===== config.mk =====
export PLATFORM = ihp-sg13g2
export DESIGN_NAME = time_entry_accumulator
export DESIGN_NICKNAME = d
export VERILOG_FILES = /design/src/rtl/time_entry_accumulator_pkg.sv /design/src/rtl/time_entry_accumulator.sv
export SDC_FILE = /design/constraint.sdc
export NUM_CORES = 1
export LEC_CHECK = 0
export ABC_AREA = 1
export BUFFER_PORTS_ARGS = -buffer_cell sg13g2_buf_2
export CAP_MARGIN = 20
export CELL_PAD_IN_SITES_DETAIL_PLACEMENT = 1
export CELL_PAD_IN_SITES_GLOBAL_PLACEMENT = 2
export CORE_MARGIN = 20
export CORE_UTILIZATION = 36
export CTS_BUF_LIST = sg13g2_buf_8
export CTS_CLUSTER_SIZE = 7
export DETAILED_ROUTE_END_ITERATION = 8
export PLACE_DENSITY_LB_ADDON = 0.1
export SLEW_MARGIN = 10
export SYNTH_ARGS = -nofsm -noshare
export SYNTH_HDL_FRONTEND = slang
export SYNTH_SLANG_ARGS = --single-unit

===== constraint.sdc =====
create_clock -name clock -period 2.3 [get_ports clock]
set_input_delay 0 -clock clock [delete_from_list [all_inputs] [get_ports clock]]
set_output_delay 0 -clock clock [all_outputs]
set_load 0.02 [all_outputs]

===== src/rtl/time_entry_accumulator_pkg.sv =====
// Shared types and constants for the keypad time-entry block.
// Holds the FSM state enum and digit/field limits used by the accumulator.
package time_entry_accumulator_pkg;

  localparam int unsigned NIBBLE_W    = 4;
  localparam int unsigned NUM_DIGITS  = 4;
  localparam int unsigned MAX_SEC_TEN = 5;

  typedef enum logic {
    ENTRY  = 1'b0,
    LOCKED = 1'b1
  } state_e;

  // A keypad nibble is usable only if it is a decimal digit.
  function automatic logic is_dec(input logic [NIBBLE_W-1:0] d);
    return d <= NIBBLE_W'(9);
  endfunction

endpackage


===== src/rtl/time_entry_accumulator.sv =====
// Keypad time-entry accumulator: shifts BCD digits into mm:ss and locks it.
// Ports: clock, reset (sync, active-high), digit_valid/digit, enter, clear
// in; time_count (BCD mm:ss), accum_done, digit_count, entry_error out.
module time_entry_accumulator
  import time_entry_accumulator_pkg::*;
#(
  parameter int MAX_MIN_TEN = 9
) (
  input  logic                  clock,
  input  logic                  reset,
  input  logic                  digit_valid,
  input  logic [NIBBLE_W-1:0]   digit,
  input  logic                  enter,
  input  logic                  clear,
  output logic [4*NIBBLE_W-1:0] time_count,
  output logic                  accum_done,
  output logic [2:0]            digit_count,
  output logic                  entry_error
);

  localparam logic [2:0] FULL_CNT =
    3'(NUM_DIGITS);
  localparam logic [NIBBLE_W-1:0] SEC_TEN_MAX =
    NIBBLE_W'(MAX_SEC_TEN);
  localparam logic [NIBBLE_W-1:0] MIN_TEN_MAX =
    NIBBLE_W'(MAX_MIN_TEN);

  state_e                state_q;
  logic [4*NIBBLE_W-1:0] time_q;
  logic [2:0]            cnt_q;
  logic                  done_q;
  logic                  err_q;

  logic [4*NIBBLE_W-1:0] time_d;
  logic                  digit_ok;
  logic                  enter_ok;

  // New digit enters at the seconds-ones nibble.
  assign time_d = {time_q[3*NIBBLE_W-1:0], digit};

  assign digit_ok = is_dec(digit)
                 && (cnt_q != FULL_CNT);

  // Commit needs at least one digit and sane tens fields.
  assign enter_ok = (cnt_q != 3'd0)
                 && (time_q[7:4] <= SEC_TEN_MAX)
                 && (time_q[15:12] <= MIN_TEN_MAX);

  // Priority: reset > clear > enter > digit_valid.
  always_ff @(posedge clock) begin
    if (reset) begin
      state_q <= ENTRY;
      time_q  <= '0;
      cnt_q   <= '0;
      done_q  <= 1'b0;
      err_q   <= 1'b0;
    end else begin
      err_q <= 1'b0;
      if (clear) begin
        state_q <= ENTRY;
        time_q  <= '0;
        cnt_q   <= '0;
        done_q  <= 1'b0;
      end else begin
        unique case (state_q)
          ENTRY: begin
            if (enter) begin
              if (enter_ok) begin
                state_q <= LOCKED;
                done_q  <= 1'b1;
              end else begin
                err_q <= 1'b1;
              end
            end else if (digit_valid) begin
              if (digit_ok) begin
                time_q <= time_d;
                cnt_q  <= cnt_q + 3'd1;
              end else begin
                err_q <= 1'b1;
              end
            end
          end
          LOCKED: begin
            done_q <= 1'b1;
          end
          default: begin
            state_q <= ENTRY;
          end
        endcase
      end
    end
  end

  assign time_count  = time_q;
  assign accum_done  = done_q;
  assign digit_count = cnt_q;
  assign entry_error = err_q;

endmodule


==> metrics.yaml, run 1 <==
outcome: "complete, no violations"
slew_headroom: 0.868
setup_viol: 0
fanout_violations: 0
crit_chain: "inv_1, nor3_1, nor2_1, nand2_2, inv_4, buf_1, nor2_1, nor2_1"
crit_required_ns: 2.32
use_metal3: 0.0708
drive_above_1_share: 0.171
hold_slack_ns: 0.0469
yosys_warnings: 1
start_util: 0.385
final_common_cell: "nor2_1"
start_kind: "flip-flop"
r2r_start: "digit_count[2]$_SDFFE_PP0P_"
clk_pin_slew_ns: 0.03
clockBufferDepth: 2
drtPass1Iterations: 4
antenna_found_initial: 0
slowest_stage: "dfrbpq_1"
final_cell_mix: "43 x nor2_1, 31 x nand2_1, 29 x buf_2"
cp_slowest_stage_delay_ns: 0.20
dieArea_um2: 13500
drt_iter0_drc: 37
vias_per_cell: 4.71
r2r-end: "time_count[0]$_SDFFE_PP0P_"
syn_to_final_growth_pct: 25.6
maxCapViolCount: 0
cp_top_family: "simple AND/OR/NAND/NOR gates"
grt_overflow: 0
use_metal2: 0.120
drc: 0
fin_crit_sh: 0.494
dp.final_hpwl_um: 3400
wl_per_cell_um: 19.9
top_level_ports: 30
ctsHoldBuffers: 0
reg2regPathDepth: 8
netlist_area_um2: 2100
diodes: 0
rows: 19
worst_slack_ns: 1.16
cts.sinks: 22
hp-start: "enter"
worstSetupPathType: "flip-flop to flip-flop"
worstSetupEndpointType: "flip-flop"
power_density_nw_per_um2: 327
post-place-ws_ns: 1.15
p_total_mw: 0.862
path_max_fanout: 8
setup_tns_ns: 0
grt_max_degree: 9
via_count: 1017
grt_pass1_vias: 1095
clock_latency_ns: 0.14
routed_wl_um: 4310
cts_made_buffers: 5
fill_cells: 420
routabilityCongestion: 0.520
vdd_drop_max_mv: 2.25
ctsResizeCount: 0
io_buffers: 29
grtUsageTotal: 0.0462
netlist_instances: 157
finalClockSkew_ns: 0.00266
rrSetupSlack_ns: 1.16
final_cell_count_no_fill: 216
ys_types: 15
cts_tree: "built"
worst_pin_slew_ns: 0.330
synth_seq_cells: 22
hold_viol: 0
crit_start: "digit_count[2]$_SDFFE_PP0P_"
placed_cells: 209
arrival_ns: 1.16
whs_path_depth: 3
drtAntennaViolNets: 0
grt_util_metal4: 0
ys_seq_area_frac: 0.514
die_w_um: 116
fin_nets: 225
multiInputGateArea_um2: 800
grt_setup_unrepaired: "false"
whs_endpoint: "entry_error$_SDFF_PP0_"
taps: 0
grt_pass1_wl_um: 6880
p_leak_nw: 161
path_common_cell: "nor2_1"
period_needed_ns: 1.14
hold_path_class: "primary input to flip-flop"
path_buf_inv: 3
chipHeight_um: 116
fp.coreArea_um2: 5450
fmax_mhz: 881
syn_area_per_cell_um2: 13.4
grt_most_used_layer: "Metal2"
final_max_slew_viol_count: 0
clockRootBuffer: "buf_8"
postCtsSetupRepairBufs: 0
seqCellArea_um2: 1080
cts-htree-levels: 2
## area by class of cell
type                            instances  share of cell area
Clock buffer                            5              0.0448
Clock inverter                          2             0.00413
Inverter                               26              0.0558
Multi-Input combinational cell        102               0.304
Sequential cell                        22               0.409
Tie cell                               22              0.0606
Timing Repair Buffer                   37               0.122
## synthesized netlist by cell type
master / count / area share
inv_4: 1 / 0.0052
nand2_2: 1 / 0.0052
a21oi_1: 3 / 0.013
nand2_1: 31 / 0.11
dfrbpq_1: 22 / 0.51
nor2_1: 43 / 0.15
buf_2: 3 / 0.013
inv_1: 25 / 0.065
buf_1: 2 / 0.0069
tiehi: 1 / 0.0035
nand3_1: 20 / 0.087
nor3_2: 1 / 0.0078
buf_8: 1 / 0.011
nor3_1: 1 / 0.0043
nor2b_1: 2 / 0.0087
## worst max path at each step
stage / endpoint / slack [ns] / cells past startpoint
3_3_place_gp: time_count[8]$_SDFFE_PP0P_ / 1.21 / 7
3_5_place_dp: time_count[0]$_SDFFE_PP0P_ / 1.15 / 7
4_1_cts: time_count[0]$_SDFFE_PP0P_ / 1.15 / 7
2_1_floorplan: digit_count[2]$_SDFFE_PP0P_ / 1.35 / 6
6_report: time_count[0]$_SDFFE_PP0P_ / 1.16 / 8
5_1_grt: time_count[0]$_SDFFE_PP0P_ / 1.04 / 7
## worst register-to-register path, stage delays in order (launching register included)
cell,delay [ns]
dfrbpq_1,0.20
inv_1,0.08
nor3_1,0.05
nor2_1,0.19
nand2_2,0.15
inv_4,0.05
buf_1,0.17
nor2_1,0.08
nor2_1,0.06
## metal layers
layer | wire length, um | part of all wire
Metal2 | 2460 | 0.57
Metal3 | 1790 | 0.42
Metal4 | 52 | 0.012
Metal5 | 0 | 0
## report_power, final
group / internal, mW / switching [mW] / total (mW)
Sequential: 0.530 / 0.00463 / 0.535
Combinational: 0.0224 / 0.0407 / 0.0631
Clock: 0.163 / 0.101 / 0.264
Total: 0.715 / 0.146 / 0.862
## logic make-up (layout without fill, tap and decap cells)
family | Yosys count | after routing | synth area share
simple gates | 99 | 99 | 0.369
buf+inv | 32 | 70 | 0.101
flops | 22 | 22 | 0.514
compound gates | 3 | 3 | 0.0130
other cells | 1 | 22 | 0.00346
## through the flow
stage / utilization / cell area, um^2
after floorplan: - / 2250
after global placement: 0.460 / 2510
after detailed placement: 0.460 / 2510
after CTS: 0.484 / 2630
after global routing: 0.484 / 2630
final: 0.484 / 2630
## registers in the layout, summed over array words and instances (netlist names)
signal       count
digit_count      3
state_q          1
time_count      16
accum_done       1
entry_error      1
No activity file was read; power rests on OpenSTA's default activity.
==> run 2, diff against run 1 <==
CORE_UTILIZATION = 33   (was 36)
clock period = 1.12 ns   (was 2.3 ns; I/O delays follow)
==> run 2 against run 1 <==
Via count is 3.2% higher; core utilization is 3.0 points lower; combinational power is 130% higher; cell area is 3.1% higher; count of clock-buffer cells in the layout stayed put; sequential share of layout area is 1.2 points lower; highest routed layer unchanged.
==> metrics.yaml, run 2 (synthesized netlist as in run 1, its figures left out) <==
hold_path_class: "primary input to flip-flop"  # unchanged
dieArea_um2: 14300  # was 13,500 um^2
grt_overflow: 0  # unchanged
worstSetupPathType: "flip-flop to flip-flop"  # unchanged
fanout_violations: 0  # unchanged
hold_viol: 0  # unchanged
drtPass1Iterations: 4  # unchanged
final_max_slew_viol_count: 0  # unchanged
cts_made_buffers: 5  # unchanged
routabilityCongestion: 0.491  # was 0.520
syn_to_final_growth_pct: 29.5  # was 25.6%
final_cell_mix: "42 x nor2_1, 34 x buf_2, 31 x nand2_1"  # was 43 x nor2_1, 31 x nand2_1, 29 x buf_2
postCtsSetupRepairBufs: 0  # unchanged
ctsHoldBuffers: 0  # unchanged
io_buffers: 29  # unchanged
outcome: "complete, no violations"  # unchanged
clockBufferDepth: 2  # unchanged
cts.sinks: 22  # unchanged
chipHeight_um: 120  # was 116 um
fp.coreArea_um2: 5990  # was 5450 um^2
routed_wl_um: 4300  # was 4310 um
top_level_ports: 30  # unchanged
rrSetupSlack_ns: 0.14  # was 1.16 ns
grt_pass1_wl_um: 7010  # was 6880 um
die_w_um: 120  # was 116 um
clock_latency_ns: 0.14  # about the same
fin_nets: 230  # was 225
drt_iter0_drc: 29  # was 37
dp.final_hpwl_um: 3430  # was 3400 um
antenna_found_initial: 0  # unchanged
worstSetupEndpointType: "flip-flop"  # unchanged
taps: 0  # unchanged
grtUsageTotal: 0.0449  # was 0.0462
crit_start: "digit_count[2]$_SDFFE_PP0P_"  # unchanged
clockRootBuffer: "buf_8"  # unchanged
setup_tns_ns: 0  # unchanged
maxCapViolCount: 0  # unchanged
p_total_mw: 1.79  # was 0.862 mW
drtAntennaViolNets: 0  # unchanged
path_max_fanout: 8  # unchanged
setup_viol: 0  # unchanged
final_common_cell: "nor2_1"  # unchanged
metal3WireLength_um: 2040  # was 1790 um
clk_pin_slew_ns: 0.03  # about the same
vdd_drop_max_mv: 8.59  # was 2.25 mV
arrival_ns: 0.99  # was 1.16 ns
grt_pass1_vias: 1176  # was 1,095
vias_per_cell: 4.75  # was 4.71
cts_tree: "built"  # unchanged
hp-start: "enter"  # unchanged
wl_per_cell_um: 19.4  # was 19.9 um
via_count: 1050  # was 1,017
finalClockSkew_ns: 0.00231  # was 0.00266 ns
drive_above_1_share: 0.204  # was 0.171
fin_crit_sh: 0.871  # was 0.494
period_needed_ns: 0.976  # was 1.14 ns
start_util: 0.350  # was 0.385
wl_metal4_um: 49  # was 52 um
fmax_mhz: 1020  # was 881 MHz
worst_pin_slew_ns: 0.360  # was 0.330 ns
drc: 0  # unchanged
largest_reg_flops: 16  # unchanged
slew_headroom: 0.856  # was 0.868
power_density_nw_per_um2: 658  # was 327 nW/um^2
cts-htree-levels: 2  # unchanged
crit_required_ns: 1.14  # was 2.32 ns
start_kind: "flip-flop"  # unchanged
rows: 20  # was 19
p_leak_nw: 190  # was 161 nW
ctsResizeCount: 0  # unchanged
r2r_start: "digit_count[2]$_SDFFE_PP0P_"  # unchanged
grt_max_degree: 9  # unchanged
diodes: 0  # unchanged
wl_metal2_um: 2210  # was 2460 um
grt_setup_unrepaired: "false"  # unchanged
[run 2: critical path, cell delays in order, from the launching register on]
cell and delay, ns:
dfrbpq_1 0.21, inv_1 0.06, nor3_1 0.12, nor2_2 0.09, buf_2 0.12, buf_8 0.09, nand3_1 0.04, nand2_1 0.06
nor2_1 0.07
[run 2: path summary, 6_finish.rpt]
check	to	cells after the start
worst min register to register	accum_done$_SDFFE_PP0P_	2
worst max register to register	time_count[13]$_SDFFE_PP0P_	8
worst max-delay path	time_count[13]$_SDFFE_PP0P_	8
worst min-delay path	entry_error$_SDFF_PP0_	3
[run 2: final cells by class]
class / instances / area, um^2
tie: 22 / 160
timing repair buffer: 42 / 399
clock inverter: 2 / 10.9
clock buffer: 5 / 118
multi-input combinational: 102 / 804
fill: 465 / 3270
sequential: 22 / 1080
inverter: 26 / 147
[run 2: power breakdown]
group          switching [mW]  internal [mW]  total (mW)
clock                   0.211          0.335       0.546
combinational          0.0871         0.0570       0.144
sequential            0.00771           1.09        1.10
[run 2: stage by stage]
| step | cells | hold slack [ns] | util | setup WS [ns] | cell area [um^2] |
|---|---|---|---|---|---|
| floorplan | 178 | 0.0986 | - | 0.167 | 2250 |
| global placement | 214 | 0.189 | 0.431 | 0.120 | 2580 |
| detailed placement | 214 | 0.196 | 0.431 | 0.0645 | 2580 |
| CTS | 221 | 0.0402 | 0.453 | 0.0499 | 2710 |
| global route | 221 | 0.0464 | 0.454 | 0.0416 | 2720 |
| finish | 221 | 0.0439 | 0.454 | 0.144 | 2720 |
[run 2: metal layers]
layer / share of wire / up-vias / track usage
Metal1: - / 592 / -
Metal2: 0.51 / 449 / 0.107
Metal3: 0.47 / 9 / 0.0767
Metal4: 0.011 / 0 / 0
Metal5: 0 / - / 0
==> run 3, diff against run 2 <==
ABC_AREA = 0   (was 1)
CORE_UTILIZATION = 36   (was 33)
==> run 3 against run 2 <==
Critical path type unchanged; combinational power shrank 45%; largest cell class unchanged; routed wire length fell by 13%; highest routed layer unchanged; core utilization up 4.2 points; synthesized cell count shrank 36%.
==> metrics.yaml, run 3 <==
fanout_violations: 0  # unchanged
ys_seq_area_frac: 0.557  # was 0.514
start_util: 0.390  # was 0.350
outcome: "complete, no violations"  # unchanged
worst_slack_ns: 0.128  # was 0.144 ns
clockBufferDepth: 2  # unchanged
use_metal2: 0.120  # was 0.107
largest_reg_flops: 16  # unchanged
hold_path_class: "primary input to flip-flop"  # unchanged
io_buffers: 29  # unchanged
grt_overflow: 0  # unchanged
synth_most_common_cell: "dfrbpq_1"  # was nor2_1
dp.final_hpwl_um: 3100  # was 3430 um
chipHeight_um: 113  # was 120 um
wl_per_cell_um: 23.2  # was 19.4 um
drc: 0  # unchanged
grt_setup_unrepaired: "false"  # unchanged
diodes: 0  # unchanged
period_needed_ns: 0.992  # was 0.976 ns
setup_tns_ns: 0  # unchanged
antenna_found_initial: 0  # unchanged
clock_latency_ns: 0.14  # about the same
synth_top_area_frac: 0.557  # was 0.514
slew_headroom: 0.905  # was 0.856
worstSetupEndpointType: "flip-flop"  # unchanged
vias_per_cell: 5.01  # was 4.75
wl_metal4_um: 9  # was 49 um
netlist_area_um2: 1930  # was 2100 um^2
drt_iter0_drc: 28  # was 29
grt_max_degree: 9  # unchanged
via_count: 806  # was 1,050
metal3WireLength_um: 1620  # was 2040 um
post-route-util: 0.496  # was 0.454
synth_top_flop_cell: "dfrbpq_1"  # unchanged
wl_metal2_um: 2110  # was 2210 um
setup_viol: 0  # unchanged
synth_area_leaders: "dfrbpq_1 56%, and2_1 8.9%, mux2_2 7.2%"  # was dfrbpq_1 51%, nor2_1 15%, nand2_1 11%
synth_seq_cells: 22  # unchanged
power_density_nw_per_um2: 686  # was 658 nW/um^2
fin_crit_sh: 0.886  # was 0.871
grt_pass1_wl_um: 5980  # was 7010 um
cts.sinks: 22  # unchanged
cts_tree: "built"  # unchanged
hold_slack_ns: 0.120  # was 0.0439 ns
hold_viol: 0  # unchanged
cts-htree-levels: 2  # unchanged
fin_nets: 170  # was 230
post-place-ws_ns: 0.0927  # was 0.0645 ns
grt_util_metal4: 0  # unchanged
ys_top_cells_by_count: "22 x dfrbpq_1, 19 x and2_1, 9 x o21ai_1"  # was 43 x nor2_1, 31 x nand2_1, 25 x inv_1
finalClockSkew_ns: 0.00348  # was 0.00231 ns
final_common_cell: "buf_2"  # was nor2_1
clk_pin_slew_ns: 0.03  # about the same
drive_above_1_share: 0.280  # was 0.204
taps: 0  # unchanged
final_area_um2: 2460  # was 2720 um^2
netlist_instances: 100  # was 157
fmax_mhz: 1010  # was 1020 MHz
routed_wl_um: 3740  # was 4300 um
final_max_slew_viol_count: 0  # unchanged
final_cell_mix: "33 x buf_2, 22 x dfrbpq_1, 22 x tiehi"  # was 42 x nor2_1, 34 x buf_2, 31 x nand2_1
maxCapViolCount: 0  # unchanged
ctsHoldBuffers: 0  # unchanged
vdd_drop_max_mv: 4.91  # was 8.59 mV
yosys_warnings: 1  # unchanged
clockRootBuffer: "buf_8"  # unchanged
yosysTopAreaCell: "dfrbpq_1"  # unchanged
rows: 18  # was 20
syn_to_final_growth_pct: 27.2  # was 29.5%
use_metal3: 0.0664  # was 0.0767
path_max_fanout: 7  # was 8
drtAntennaViolNets: 0  # unchanged
crit_required_ns: 1.14  # about the same
start_kind: "flip-flop"  # unchanged
place_area_um2: 2330  # was 2580 um^2
drtPass1Iterations: 3  # was 4
grtUsageTotal: 0.0448  # was 0.0449
grt_most_used_layer: "Metal2"  # unchanged
cts_made_buffers: 5  # unchanged
fill_cells: 358  # was 465
p_leak_nw: 153  # was 190 nW
grt_pass1_vias: 927  # was 1,176
worst_pin_slew_ns: 0.239  # was 0.360 ns
syn_area_per_cell_um2: 19.3  # was 13.4 um^2
routabilityCongestion: 0.492  # was 0.491
fp.coreArea_um2: 4960  # was 5990 um^2
arrival_ns: 1.01  # was 0.99 ns
die_w_um: 113  # was 120 um
dieArea_um2: 12800  # was 14,300 um^2
top_level_ports: 30  # unchanged
ys_types: 22  # was 15
worstSetupPathType: "flip-flop to flip-flop"  # unchanged
-- run 3: cell types whose count changed after synthesis, moves of 3 or more --
| cell | previous run | this run |
|---|---|---|
| and2_1 | 0 | 19 |
| inv_1 | 25 | 4 |
| o21ai_1 | 0 | 9 |
| nand2_1 | 31 | 5 |
| buf_2 | 3 | 0 |
| mux2_2 | 0 | 7 |
| nor2_1 | 43 | 6 |
| nand3_1 | 20 | 5 |
| mux2_1 | 0 | 5 |
-- run 3: final timing paths --
check | startpoint | to | slack, ns | cells past startpoint
setup / recovery | digit_count[0]$_SDFFE_PP0P_ | time_count[8]$_SDFFE_PP0P_ | 0.13 | 5
hold reg to reg | accum_done$_SDFFE_PP0P_ | accum_done$_SDFFE_PP0P_ | 0.29 | 2
hold / removal | clear | digit_count[2]$_SDFFE_PP0P_ | 0.12 | 3
setup reg to reg | digit_count[0]$_SDFFE_PP0P_ | time_count[8]$_SDFFE_PP0P_ | 0.13 | 5
-- run 3: per-stage QoR --
stage	power, mW	instances
final	1.69	161
after global routing	1.74	161
after CTS	1.70	161
after detailed placement	1.16	154
after global placement	1.16	154
after floorplan	1.14	121
-- run 3: metal layers --
layer,part of all wire,up-vias
Metal5,0,-
Metal4,0.0024,0
Metal3,0.43,2
Metal2,0.56,348
Metal1,-,456
-- run 3: kinds of logic after synthesis --
| kind of cell | Yosys count | synth area share |
|---|---|---|
| other | 1 | 0.00375 |
| DFF | 22 | 0.557 |
| AOI/OAI and AO/OA | 13 | 0.0619 |
| muxes | 12 | 0.119 |
| xor gates and xnor gates | 1 | 0.00750 |
| buffers and inverters | 9 | 0.0582 |
| and+or+nand+nor | 42 | 0.192 |
-- run 3: cell type report --
type	instances	area, um^2	share of cell area
Tie cell	22	160	0.0649
Clock inverter	2	10.9	0.00442
Sequential cell	22	1080	0.438
Inverter	4	21.8	0.00885
Timing Repair Buffer	38	336	0.136
Clock buffer	5	118	0.0479
Multi-Input combinational cell	68	737	0.299
-- run 3: power by group --
| part | total (mW) | internal [mW] | switching [mW] |
|---|---|---|---|
| Combinational | 0.0790 | 0.0336 | 0.0453 |
| Clock | 0.535 | 0.334 | 0.201 |
| Sequential | 1.07 | 1.07 | 0.00211 |
-- run 3: timing repair --
action,CTS,global route
resized for setup,0,2
endpoints found under the hold margin,0,0
setup buffers,0,0
setup endpoints to repair,0,10
-- run 3: critical path, stage by stage (launching register included) --
cell	delay (ns)
dfrbpq_1	0.23
nor2_1	0.06
a22oi_1	0.12
and2_1	0.12
buf_2	0.14
mux2_2	0.20
